==> config.mk <==
export PLATFORM = asap7
export DESIGN_NAME = fetch_stage_flat
export DESIGN_NICKNAME = d
export VERILOG_FILES = /design/src/rtl/fetch_stage_if.sv /design/src/rtl/fetch_stage.sv /design/src/flat_wrapper.sv
export SDC_FILE = /design/constraint.sdc
export NUM_CORES = 1
export LEC_CHECK = 0
export BUFFER_PORTS_ARGS = -buffer_cell BUFx2_ASAP7_75t_R
export CORE_ASPECT_RATIO = 1.5
export CORE_UTILIZATION = 59
export CORNER = BC
export CTS_CLUSTER_DIAMETER = 50
export DETAILED_ROUTE_END_ITERATION = 12
export GPL_ROUTABILITY_DRIVEN = 0
export PLACE_DENSITY = 0.87
export SYNTH_ARGS = -nofsm -noshare
export SYNTH_HDL_FRONTEND = slang
export SYNTH_SLANG_ARGS = --single-unit
==> constraint.sdc <==
# times in ps, capacitances in fF
create_clock -name clk_i -period 300 [get_ports clk_i]
set_input_delay 30 -clock clk_i [delete_from_list [all_inputs] [get_ports clk_i]]
set_output_delay 30 -clock clk_i [all_outputs]
set_load 0.5 [all_outputs]
==> src/rtl/fetch_stage_if.sv <==
// Instruction-memory port of the IF stage. The master is the fetch unit and the slave is the memory.
`timescale 1ns/1ps
interface fetch_stage_if;
  // Request: the master holds imem_req_o/imem_addr_o stable until a cycle with imem_req_o & imem_gnt_i.
  // Response: imem_rvalid_i is in order, arrives >=1 cycle after grant, and is never backpressured.
  logic        imem_req_o;
  logic [31:0] imem_addr_o;
  logic        imem_gnt_i;
  logic        imem_rvalid_i;
  logic [31:0] imem_rdata_i;

  modport master (
    output imem_req_o, imem_addr_o,
    input  imem_gnt_i, imem_rvalid_i, imem_rdata_i
  );

  modport slave (
    input  imem_req_o, imem_addr_o,
    output imem_gnt_i, imem_rvalid_i, imem_rdata_i
  );
endinterface

==> src/rtl/fetch_stage.sv <==
// RV32I IF stage: PC, credit-limited fetch issue, in-order response FIFO with tag queue, IF/ID register.
// Optional macro FETCH_MISALIGN_EXC_EN adds a misaligned-redirect exception and a HALT state.
`timescale 1ns/1ps
module fetch_stage #(
  parameter logic [31:0] RESET_PC   = 32'h0000_0000,
  parameter int          FIFO_DEPTH = 2
) (
  input  logic          clk_i,
  input  logic          rst_i,
  input  logic          stall_i,
  input  logic          flush_i,
  input  logic [31:0]   flush_pc_i,
  fetch_stage_if.master imem,
  output logic          ID_valid_o,
  output logic [31:0]   ID_instr_o,
  output logic [31:0]   ID_pc_o,
  output logic          ID_exc_o,
  output logic [1:0]    dbg_state_o
);
  localparam int AW = $clog2(FIFO_DEPTH);
  localparam int CW = AW + 1;
  localparam logic [31:0]   NOP     = 32'h0000_0013;
  localparam logic [CW-1:0] DEPTH_C = CW'(FIFO_DEPTH);

  typedef enum logic [1:0] {
    S_BOOT = 2'd0,
    S_RUN  = 2'd1
`ifdef FETCH_MISALIGN_EXC_EN
    , S_HALT = 2'd2
`endif
  } state_t;

  state_t        r_state, w_next_state;
  logic [31:0]   r_pc;
  logic [CW-1:0] r_out, r_discard, r_cnt;
  logic [AW-1:0] r_wr, r_rd, r_tag_wr, r_tag_rd;
  logic [31:0]   r_fifo_instr [FIFO_DEPTH];
  logic [31:0]   r_fifo_pc    [FIFO_DEPTH];
  logic [31:0]   r_tag        [FIFO_DEPTH];
  logic          r_id_valid;
  logic [31:0]   r_id_instr, r_id_pc;

  logic          w_req, w_gnt_fire, w_rv, w_keep, w_load_ok, w_bypass, w_push, w_pop;
  logic [31:0]   w_flush_target;
  logic [CW-1:0] w_out_nxt;

`ifdef FETCH_MISALIGN_EXC_EN
  logic r_exc_pending, r_id_exc, w_misalign;
  assign w_misalign     = flush_i & (flush_pc_i[1:0] != 2'b00);
  assign w_flush_target = flush_pc_i;
`else
  assign w_flush_target = flush_pc_i & 32'hFFFF_FFFC;
`endif

  // Responses arriving with outstanding==0 are strays (e.g. after a mid-flight reset) and are ignored.
  assign w_gnt_fire = w_req & imem.imem_gnt_i;
  assign w_rv       = imem.imem_rvalid_i & (r_out != '0);
  assign w_keep     = w_rv & (r_discard == '0) & ~flush_i;
  assign w_load_ok  = ~flush_i & ~stall_i;
  assign w_bypass   = w_load_ok & (r_cnt == '0) & w_keep;
  assign w_push     = w_keep & ~w_bypass;
  assign w_pop      = w_load_ok & (r_cnt != '0);
  assign w_out_nxt  = r_out + CW'(w_gnt_fire) - CW'(w_rv);

  always_ff @(posedge clk_i or negedge rst_i) begin
    if (!rst_i) r_state <= S_BOOT;
    else        r_state <= w_next_state;
  end

  always_comb begin
    w_next_state = r_state;
    case (r_state)
      S_BOOT: begin
        w_next_state = S_RUN;
`ifdef FETCH_MISALIGN_EXC_EN
        if (w_misalign) w_next_state = S_HALT;
`endif
      end
      S_RUN: begin
`ifdef FETCH_MISALIGN_EXC_EN
        if (w_misalign) w_next_state = S_HALT;
`endif
      end
`ifdef FETCH_MISALIGN_EXC_EN
      S_HALT: if (flush_i && !w_misalign) w_next_state = S_RUN;
`endif
      default: w_next_state = S_BOOT;
    endcase
  end

  // Credit rule: a request is only issued when its response is guaranteed a FIFO slot.
  always_comb begin
    w_req = 1'b0;
    if (r_state == S_RUN && (r_out + r_cnt) < DEPTH_C) w_req = 1'b1;
  end

  always_ff @(posedge clk_i or negedge rst_i) begin
    if (!rst_i) begin
      r_pc      <= RESET_PC;
      r_out     <= '0;
      r_discard <= '0;
      r_cnt     <= '0;
      r_wr      <= '0;
      r_rd      <= '0;
      r_tag_wr  <= '0;
      r_tag_rd  <= '0;
    end else begin
      r_out <= w_out_nxt;
      if (w_gnt_fire) r_tag_wr <= r_tag_wr + AW'(1);
      if (w_rv)       r_tag_rd <= r_tag_rd + AW'(1);
      if (flush_i) begin
        // Everything still in flight after this edge belongs to the wrong path.
        r_pc      <= w_flush_target;
        r_discard <= w_out_nxt;
        r_cnt     <= '0;
        r_wr      <= '0;
        r_rd      <= '0;
      end else begin
        if (w_gnt_fire) r_pc <= r_pc + 32'd4;
        if (w_rv && r_discard != '0) r_discard <= r_discard - CW'(1);
        r_cnt <= r_cnt + CW'(w_push) - CW'(w_pop);
        if (w_push) r_wr <= r_wr + AW'(1);
        if (w_pop)  r_rd <= r_rd + AW'(1);
      end
    end
  end

  always_ff @(posedge clk_i) begin
    if (w_gnt_fire) r_tag[r_tag_wr] <= r_pc;
    if (w_push) begin
      r_fifo_instr[r_wr] <= imem.imem_rdata_i;
      r_fifo_pc[r_wr]    <= r_tag[r_tag_rd];
    end
  end

  always_ff @(posedge clk_i or negedge rst_i) begin
    if (!rst_i) begin
      r_id_valid <= 1'b0;
      r_id_instr <= NOP;
      r_id_pc    <= 32'h0;
`ifdef FETCH_MISALIGN_EXC_EN
      r_id_exc      <= 1'b0;
      r_exc_pending <= 1'b0;
`endif
    end else if (flush_i) begin
      r_id_valid <= 1'b0;
      r_id_instr <= NOP;
`ifdef FETCH_MISALIGN_EXC_EN
      r_id_exc      <= 1'b0;
      r_exc_pending <= w_misalign;
`endif
    end else if (!stall_i) begin
      r_id_valid <= 1'b0;
      r_id_instr <= NOP;
`ifdef FETCH_MISALIGN_EXC_EN
      r_id_exc      <= 1'b0;
      r_exc_pending <= 1'b0;
      if (r_exc_pending) begin
        r_id_valid <= 1'b1;
        r_id_pc    <= r_pc;
        r_id_exc   <= 1'b1;
      end else
`endif
      if (r_cnt != '0) begin
        r_id_valid <= 1'b1;
        r_id_instr <= r_fifo_instr[r_rd];
        r_id_pc    <= r_fifo_pc[r_rd];
      end else if (w_keep) begin
        r_id_valid <= 1'b1;
        r_id_instr <= imem.imem_rdata_i;
        r_id_pc    <= r_tag[r_tag_rd];
      end
    end
  end

  assign imem.imem_req_o  = w_req;
  assign imem.imem_addr_o = r_pc;
  assign ID_valid_o       = r_id_valid;
  assign ID_instr_o       = r_id_instr;
  assign ID_pc_o          = r_id_pc;
  assign dbg_state_o      = r_state;
`ifdef FETCH_MISALIGN_EXC_EN
  assign ID_exc_o = r_id_exc;
`else
  assign ID_exc_o = 1'b0;
`endif
endmodule

==> src/flat_wrapper.sv <==
// flat-port wrapper written by rule: the top's interface ports become plain ports
module fetch_stage_flat 
#(
  parameter logic [31:0] RESET_PC   = 32'h0000_0000,
  parameter int          FIFO_DEPTH = 2
)
  (clk_i, rst_i, stall_i, flush_i, flush_pc_i, ID_valid_o, ID_instr_o, ID_pc_o, ID_exc_o, dbg_state_o, imem_imem_req_o, imem_imem_addr_o, imem_imem_gnt_i, imem_imem_rvalid_i, imem_imem_rdata_i);
  fetch_stage_if imem_i ();
  input  logic clk_i;
  input  logic rst_i;
  input  logic stall_i;
  input  logic flush_i;
  input  logic [31:0] flush_pc_i;
  output logic ID_valid_o;
  output logic [31:0] ID_instr_o;
  output logic [31:0] ID_pc_o;
  output logic ID_exc_o;
  output logic [1:0] dbg_state_o;
  output wire logic [$bits(imem_i.imem_req_o)-1:0] imem_imem_req_o;
  output wire logic [$bits(imem_i.imem_addr_o)-1:0] imem_imem_addr_o;
  input wire logic [$bits(imem_i.imem_gnt_i)-1:0] imem_imem_gnt_i;
  input wire logic [$bits(imem_i.imem_rvalid_i)-1:0] imem_imem_rvalid_i;
  input wire logic [$bits(imem_i.imem_rdata_i)-1:0] imem_imem_rdata_i;
  assign imem_imem_req_o = imem_i.imem_req_o;
  assign imem_imem_addr_o = imem_i.imem_addr_o;
  assign imem_i.imem_gnt_i = imem_imem_gnt_i;
  assign imem_i.imem_rvalid_i = imem_imem_rvalid_i;
  assign imem_i.imem_rdata_i = imem_imem_rdata_i;
  fetch_stage #(.RESET_PC(RESET_PC), .FIFO_DEPTH(FIFO_DEPTH)) u_core (.clk_i(clk_i), .rst_i(rst_i), .stall_i(stall_i), .flush_i(flush_i), .flush_pc_i(flush_pc_i), .imem(imem_i), .ID_valid_o(ID_valid_o), .ID_instr_o(ID_instr_o), .ID_pc_o(ID_pc_o), .ID_exc_o(ID_exc_o), .dbg_state_o(dbg_state_o));
endmodule
==> results of run 1 <==
registers in the layout, summed over array words and instances (netlist names):
register	cells
u_core.dbg_state_o	1
u_core.r_fifo_pc	60
u_core.r_discard	2
u_core.r_tag_rd	1
u_core.r_wr	1
u_core.r_fifo_instr	64
u_core.r_cnt	2
u_core.imem.imem_addr_o	30
u_core.r_rd	1
u_core.ID_instr_o	32
u_core.ID_pc_o	30
u_core.r_tag	60
u_core.r_tag_wr	1
u_core.ID_valid_o	1
u_core.r_out	2
worst register-to-register path, stage delays in order, from the launching register on:
cell and delay (ps):
DFFASRHQNx1 57, OR5x1 43, OR5x2 62, OR5x1 54, OR3x1 26, AO31x2 16
logic make-up (layout without fill, tap and decap cells):
family,after synthesis,after routing,synth area share (%)
AOI/OAI and AO/OA,425,425,23.1
and+or+nand+nor,424,424,19.1
buffers and inverters,307,553,8.50
DFF,288,288,47.0
xor gates and xnor gates,28,28,2.30
other,2,111,0.0441
Yosys cell counts (29+ instances only):
cell and number:
DFFASRHQNx1 104, OR2x2 39, BUFx2 98, AO21x1 115, OA211x2 35, AND2x2 61, AO222x2 29, INVx1 197
AOI21x1 33, DFFHQNx1 184, OA21x2 190, AND3x1 35, NOR2x1 42, NAND2x1 194
power breakdown:
group          leakage [nW]  switching [W]  internal [W]
Combinational          91.8       0.000867       0.00103
Clock                  5.91       0.000487      0.000547
Sequential             38.3       0.000314       0.00213
Total                   136        0.00167       0.00372
worst max-delay path by stage:
stage / start / end / slack (ps)
2_1_floorplan: u_core.imem.imem_addr_o[2] / u_core.imem.imem_addr_o[23] / 61
3_3_place_gp: u_core.r_out[1] / u_core.r_fifo_pc[1][21] / 46
3_5_place_dp: u_core.r_out[1] / u_core.r_fifo_pc[1][11] / 46
4_1_cts: u_core.r_cnt[0] / imem_imem_req_o / 34
5_1_grt: u_core.r_cnt[0] / imem_imem_req_o / 25
6_report: u_core.r_cnt[0] / imem_imem_req_o / 33
stage by stage:
step | total power [W] | hold slack, ps | cell area [um2] | utilization [%] | std cells
floorplan | 0.00406 | 4.21 | 203 | - | 1583
global placement | 0.00431 | 36.2 | 215 | 65.2 | 1836
detailed placement | 0.00434 | 36.5 | 215 | 65.2 | 1836
CTS | 0.00539 | 0.139 | 231 | 69.9 | 1992
global route | 0.00554 | 0.00711 | 231 | 69.9 | 1993
finish | 0.00538 | -0.612 | 231 | 69.9 | 1993
placed cells by master (no fill, tap or decap), types with 2 or more instances in the layout:
cell,count
AO21x1,115
BUFx24,2
INVx1,197
NAND2x1,194
AO22x2,3
XNOR2x1,5
AO221x1,2
AOI211x1,2
OA21x2,190
OR5x1,12
AND2x2,61
TIEHIx1,105
XNOR2x2,22
OA211x2,35
OR2x2,39
NOR2x1,42
OR3x1,19
BUFx16f,12
AO222x2,29
OA33x2,3
DFFHQNx1,184
AO22x1,2
BUFx2,295
OR3x4,2
BUFx6f,8
AND3x1,35
OAI21x1,7
OR4x1,15
INVx3,2
TIELOx1,6
BUFx3,28
AO31x2,2
INVx2,2
AOI21x1,33
BUFx8,5
OR3x2,2
DFFASRHQNx1,104
metal layers:
layer  GRT usage (%)  up-vias  routed length [um]
M1                 -     5396                   -
M2              24.8     7528                1320
M3              25.7      907                2090
M4              2.25       87                 427
M5              2.07        0                  96
M6                 0        0                   0
M7                 0        -                   0
final cells by class:
type	count	share of cell area, %
well taps	164	2.07
tie cells	111	2.10
repair buffers	330	10.9
clock buffers	21	2.51
flip-flops and latches	288	40.3
inverters	198	3.76
multi-input cells	877	38.2
clock inverters	4	0.126
==> results.toml, run 1 <==
[synthesis]
synth.largest_area_cell = "DFFHQNx1"
ys_types = 39
yosysWarnings = 1
synthArstFlopShare_pct = 36.1
syn_area_per_cell_um2 = 0.134
synth_top_area_share_pct = 27.1
yosys_most_used_dff = "DFFHQNx1"
ys_seq_area_share_pct = 47.0
syn_inst = 1474
syn_area_um2 = 198
synth.area.top_cells = "DFFHQNx1 27%, DFFASRHQNx1 20%, OA21x2 9.8%"
ys_ff_latch = 288

[sta]
period_minus_slack_ps = 267
finalMaxSlewViolations = 0
setup_viol = 0
slew_headroom_pct = 50.7
fin_crit_sh_pct = 89.0
rsz0062_at_grt = "false"
max_freq_ghz = 3.74
final-hold-violation-count = 1
fin_ws_ps = 32.9
finClkSkew_ps = 6.51
setup_tns_ps = 0
fin_hold_ws_ps = -0.612
tightest_slew_ps = 158

[die]
die_w_um = 17.0
ioPinCount = 171
core_area_um2 = 330
start_util_pct = 60.1
die_height_um = 24.4
num_rows = 82
die_area_um2 = 415

[setup_path]
path_class = "register to primary output"
rrSetupSlack_ps = 34
critical_path_buf_inv_count = 2
cp_max_fo = 24
setup.worst_path.start_class = "register"
crit_arrival_ps = 237
r2r-start = "u_core.imem.imem_addr_o[2]"
cp_top_family = "flip-flops"
cp_slowest_stage_delay_ps = 69
end_kind = "primary output"
crit_required_ps = 270
path_cells = "NOR2x1 -> XNOR2x2 -> BUFx3 -> NOR2x1 -> BUFx2"
cp_slowest_cell = "DFFASRHQNx1"
crit_path_frequent_cell = "NOR2x1"
path_depth = 5
r2r_end = "u_core.imem.imem_addr_o[30]"
reg2regPathDepth = 5

[detailed_routing]
wl_um = 3930
ant_nets = 0
drc = 0
vias_per_cell = 6.98
drt_iter0_markers = 261
dr.pass1.iters = 3
num_vias = 13918
post_drt_wl_per_cell_um = 1.97

[power]
powerDensity_mw_per_mm2 = 23300
p_leak_nw = 136
vdd_drop_max_mv = 9.64

[global_routing]
gr-total-overflow = 0
grt_max_degree = 62
grt_pass1_wl_um = 6350
grt_usage_pct = 11.4
grt_pass1_vias = 13091

[layout]
multi_input_area_um2 = 88.3
syn2layout_area_growth_pct = 16.4
num_antenna_cells = 0
final_layout_size_suffix_gt1_share_pct = 40.8
fillers = 1529
seq_area_um2 = 93.1
final_nets = 1891

[placed_design]
place_ws_ps = 46.0
hpwl_um = 2630
port_buffers = 162

[clock_tree]
clock_sinks = 288
postCtsSetupBuffers = 0
hold_buffers = 131
clk_path_buf_depth = 3
numCtsBuffers = 15
clk_pin_slew_ps = 14
cts_root_buf = "BUFx8"
clk_latency_ps = 64
ctsResizeCount = 0
h-tree-depth = 1
cts_tree = "done"

[worst_hold_path]
holdCritPathClass = "primary input to asynchronous set/reset pin"

[outcome]
status = "finished, violations left"
violations = "negative hold slack"

[run]
drv_cap = 0
No activity file was read; power rests on OpenSTA's default activity.
==> run 2: changes to the inputs <==
PLACE_DENSITY = 0.85   (was 0.87)
==> results.toml, run 2 (synthesized netlist as in run 1, its figures left out) <==
[clock_tree]
postCtsSetupBuffers = 0
clock_sinks = 288
cts_tree = "done"
h-tree-depth = 1
clk_path_buf_depth = 3
clk_pin_slew_ps = 16
clk_latency_ps = 68
numCtsBuffers = 15
cts_root_buf = "BUFx8"
ctsResizeCount = 0

[die]
ioPinCount = 171
num_rows = 82
die_w_um = 17.0
core_area_um2 = 330
die_area_um2 = 415
start_util_pct = 60.1
die_height_um = 24.4

[detailed_routing]
post_drt_wl_per_cell_um = 1.94
dr_wl_m4_um = 418
wl_um = 3890
drc = 0
num_vias = 13879
wl_m2_um = 1320
ant_nets = 0
vias_per_cell = 6.93
drt_iter0_markers = 259
dr_wl_m3_um = 2070
dr.pass1.iters = 4

[global_routing]
grt_usage_pct = 11.2
grt_pass1_wl_um = 6240
grt_pass1_vias = 12956
gr-total-overflow = 0
grt_max_degree = 89

[sta]
tightest_slew_ps = 132
period_minus_slack_ps = 271
final-hold-violation-count = 0
fin_ws_ps = 28.8
setup_viol = 0
fin_hold_ws_ps = 1.72
fin_crit_sh_pct = 90.4
finalMaxSlewViolations = 0
finClkSkew_ps = 9.56
rsz0062_at_grt = "false"
slew_headroom_pct = 58.7
max_freq_ghz = 3.69
setup_tns_ps = 0

[layout]
final_layout_size_suffix_gt1_share_pct = 41.2
fin_area_um2 = 232
regMostFlops = "u_core.r_fifo_instr"
top_regs = "u_core.r_fifo_instr x64, u_core.r_fifo_pc x60, u_core.r_tag x60"
layout_commonest_cell = "BUFx2"
largest_reg_flops = 64
syn2layout_area_growth_pct = 17.1
final_cell_mix = "307 x BUFx2, 197 x INVx1, 194 x NAND2x1, 190 x OA21x2, 184 x DFFHQNx1"
num_antenna_cells = 0
finish.utilization_pct = 70.3
final_nets = 1901

[setup_path]
cp_slowest_cell = "DFFASRHQNx1"
path_class = "register to primary output"
cp_slowest_stage_delay_ps = 69
setup.worst_path.start_class = "register"
path_cells = "NOR2x1 -> XNOR2x2 -> BUFx3 -> NOR2x1 -> BUFx2"
cp_max_fo = 20
crit_required_ps = 270
critPathLaunch = "u_core.r_cnt[0]"
crit_arrival_ps = 241
crit_path_frequent_cell = "NOR2x1"
end_kind = "primary output"
r2r-start = "u_core.imem.imem_addr_o[2]"

[placed_design]
place_ws_ps = 45.5
post_dp_cell_area_um2 = 215
hpwl_um = 2620
port_buffers = 162

[power]
vdd_drop_max_mv = 9.67
p_leak_nw = 137
powerDensity_mw_per_mm2 = 23300

[worst_hold_path]
holdCritPathClass = "primary input to register"
hp-start = "imem_imem_rdata_i[6]"

[run]
drv_cap = 0

[outcome]
status = "complete, no violations"
[run 2: repair_timing]
action,in CTS,in global routing
endpoints found under the setup margin,0,0
hold endpoints to repair,142,6
hold buffers,138,6
[run 2: final cells by class]
type,instances,area (um2)
clock inverters,4,0.656
flip-flops and latches,288,93.1
repair buffers,340,26.0
fillers,1520,97.9
well taps,164,4.78
multi-input cells,877,88.3
clock buffers,22,5.80
inverters,198,8.68
tie cells,111,4.86
[run 2: path summary, 6_finish.rpt]
kind	to	slack [ps]	depth (start not counted)
worst max-delay path	imem_imem_req_o	29	5
worst min-delay path	u_core.r_fifo_instr[0][6]	2	4
min in group asynchronous	u_core.ID_instr_o[0]	4	4
worst min register to register	u_core.r_tag[0][11]	37	1
max in group asynchronous	u_core.ID_instr_o[3]	235	5
worst max register to register	u_core.imem.imem_addr_o[27]	37	6
[run 2: per-stage QoR]
stage	std cells	power, W
4_1_cts	1998	0.00541
5_1_grt	2004	0.00557
6_report	2004	0.00541
3_5_place_dp	1834	0.00435
3_3_place_gp	1834	0.00431
2_1_floorplan	1583	0.00406
[run 2: per-layer routing]
layer / vias up / track usage (%) / part of all wire [%]
M7: - / 0 / 0
M6: 0 / 0 / 0
M5: 0 / 2.01 / 2.1
M4: 88 / 2.37 / 11
M3: 875 / 25.2 / 53
M2: 7500 / 24.6 / 34
M1: 5416 / - / -
[run 2: worst max-delay path, delay by kind of cell, from the launching register on]
family / cells / cell delay [ps]
DFF: 1 / 69
buffers and inverters: 2 / 43
xor gates and xnor gates: 1 / 37
and+or+nand+nor: 2 / 27
[run 2: power breakdown]
| part | total [W] | internal [W] | switching (W) |
|---|---|---|---|
| Combinational | 0.00191 | 0.00104 | 0.000872 |
| Clock | 0.00105 | 0.000554 | 0.000499 |
| Sequential | 0.00244 | 0.00213 | 0.000311 |
| Total | 0.00541 | 0.00373 | 0.00168 |
==> run 3: changes to the inputs <==
ABC_AREA = 1   (was default)
==> results.toml, run 3 <==
[outcome]
status = "complete, no violations"

[synthesis]
synthArstFlopShare_pct = 36.1
synth.most_common_cell = "AO21x1"
synth_comb_area_leader = "compound AO/OA/AOI/OAI gates"
ys_types = 37
yosysWarnings = 1
yosys.area_share.xor_xnor_pct = 1.36
syn_area_um2 = 200
synth_fa_ha_area_share_pct = 0
synth_compound_area_share_pct = 23.5
synth-simple-area-share_pct = 21.4
syn_area_per_cell_um2 = 0.134
yosys_most_used_dff = "DFFHQNx1"
synth_top_area_share_pct = 26.8
synth.largest_area_cell = "DFFHQNx1"
synth.area.top_cells = "DFFHQNx1 27%, DFFASRHQNx1 20%, AO21x1 12%"
ys_seq_area_share_pct = 46.5
synth_common_cells = "270 x AO21x1, 236 x NOR2x1, 184 x DFFHQNx1"
ys_ff_latch = 288
syn_inst = 1494

[clock_tree]
postCtsSetupBuffers = 0
ctsResizeCount = 0
clk_path_buf_depth = 3
clk_latency_ps = 66
clock_sinks = 288
clk_pin_slew_ps = 15
cts_root_buf = "BUFx8"
h-tree-depth = 1
numCtsBuffers = 15
hold_buffers = 153
cts_tree = "done"

[layout]
multi_input_area_um2 = 92.6
final_layout_size_suffix_gt1_share_pct = 29.4
instances_no_fill = 2048
fillers = 1585
layout_commonest_cell = "BUFx2"
largest_reg_flops = 64
regMostFlops = "u_core.r_fifo_instr"
syn2layout_area_growth_pct = 17.2
final_cell_mix = "317 x BUFx2, 269 x AO21x1, 236 x NOR2x1, 184 x DFFHQNx1, 147 x INVx1"
seq_area_um2 = 93.1
num_antenna_cells = 0
top_regs = "u_core.r_fifo_instr x64, u_core.r_fifo_pc x60, u_core.r_tag x60"
final_nets = 1943
fin_area_um2 = 235

[detailed_routing]
num_vias = 14178
post_drt_wl_per_cell_um = 1.97
vias_per_cell = 6.92
dr_wl_m4_um = 426
wl_um = 4030
wl_m2_um = 1350
ant_nets = 0
drc = 0
dr.pass1.iters = 4
drt_iter0_markers = 355
dr_wl_m3_um = 2170

[setup_path]
cp_max_fo = 55
reg2regPathDepth = 7
path_cells = "NAND2x1 -> NOR2x1 -> OR4x2 -> NOR2x2 -> BUFx6f -> NOR2x1 -> AO21x1"
cp_slowest_stage_delay_ps = 55
critPathLaunch = "u_core.r_cnt[0]"
r2r_end = "u_core.r_fifo_pc[1][24]"
crit_arrival_ps = 324
rrSetupSlack_ps = 39
path_class = "register to register"
end_kind = "register"
crit_required_ps = 363
cp_slowest_cell = "DFFASRHQNx1"
setup.worst_path.start_class = "register"
cp-endpoint = "u_core.r_fifo_pc[1][24]"
r2r-start = "u_core.r_cnt[0]"
crit_path_frequent_cell = "NOR2x1"

[global_routing]
grt_usage_pct = 11.5
grt_pass1_wl_um = 6470
grt_max_degree = 64
gr-total-overflow = 0
grt_pass1_vias = 13304

[sta]
max_freq_ghz = 3.83
tightest_slew_ps = 168
setup_tns_ps = 0
fin_ws_ps = 38.9
setup_viol = 0
finClkSkew_ps = 6.25
finalMaxSlewViolations = 0
period_minus_slack_ps = 261
rsz0062_at_grt = "false"
slew_headroom_pct = 47.4
final-hold-violation-count = 0
fin_crit_sh_pct = 87.0

[die]
start_util_pct = 59.5
die_area_um2 = 418
num_rows = 83
ioPinCount = 171
core_area_um2 = 336
die_height_um = 24.6
die_w_um = 17.0

[worst_hold_path]
holdCritPathClass = "primary input to register"

[power]
powerDensity_mw_per_mm2 = 26200
vdd_drop_max_mv = 11.9
power_w = 0.00615
p_leak_nw = 130

[placed_design]
post_dp_cell_area_um2 = 217
port_buffers = 162
dp.cells = 1869
hpwl_um = 2700
place_ws_ps = 52.7

[run]
drv_cap = 0
run 3: changes by cell type after synthesis, sizes merged, moves of 26 or more:
cell / before / now
OA211: 35 / 0
AO222: 29 / 0
XNOR2: 27 / 1
AO21: 115 / 271
OA21: 190 / 69
INV: 198 / 151
NAND2: 194 / 120
NOR2: 43 / 241
run 3: final cells by class:
type | count | area share (%)
clock buffers | 20 | 2.29
clock inverters | 6 | 0.354
inverters | 151 | 2.84
multi-input cells | 960 | 39.5
flip-flops and latches | 288 | 39.7
well taps | 166 | 2.06
tie cells | 111 | 2.07
repair buffers | 346 | 11.2
run 3: worst min-delay path by stage:
stage	slack, ps	depth (start not counted)	from	to
final	2	5	imem_imem_rdata_i[1]	u_core.ID_instr_o[1]
after global routing	0.2	5	imem_imem_rdata_i[1]	u_core.ID_instr_o[1]
after CTS	0.2	5	imem_imem_rdata_i[1]	u_core.ID_instr_o[1]
after detailed placement	40	1	u_core.ID_instr_o[1]	u_core.ID_instr_o[1]
after global placement	40	1	u_core.ID_instr_o[1]	u_core.ID_instr_o[1]
after floorplan	4	0	rst_i	u_core.ID_instr_o[0]
run 3: kinds of logic (layout without fill, tap and decap cells):
logic type | Yosys count | after routing
simple gates | 476 | 476
flops | 288 | 288
other cells | 2 | 111
xor+xnor | 17 | 17
compound gates | 467 | 467
buf+inv | 244 | 523
run 3: critical path: cells and delay by family (launching register included):
family,cells,cell delay [ps]
buf+inv,1,27
compound gates,1,20
simple gates,5,121
flops,1,55
run 3: stage by stage:
stage               utilization, %  hold slack [ps]
finish                        69.7             2.39
floorplan                        -             4.21
detailed placement            64.6             40.1
global placement              64.6             39.8
CTS                           69.7            0.191
global route                  69.7            0.164
run 3: per-layer routing:
| layer | vias to the layer above | part of all wire, % | track usage, % |
|---|---|---|---|
| M1 | 5516 | - | - |
| M2 | 7669 | 33 | 25.2 |
| M3 | 905 | 54 | 26.2 |
| M4 | 88 | 11 | 2.28 |
| M5 | 0 | 2.2 | 2.00 |
| M6 | 0 | 0 | 0 |
| M7 | - | 0 | 0 |
run 3: where the power goes:
part / leakage (nW) / switching [W] / internal (W)
combinational: 85.0 / 0.00105 / 0.00129
clock: 5.80 / 0.000509 / 0.000518
sequential: 39.3 / 0.000408 / 0.00237
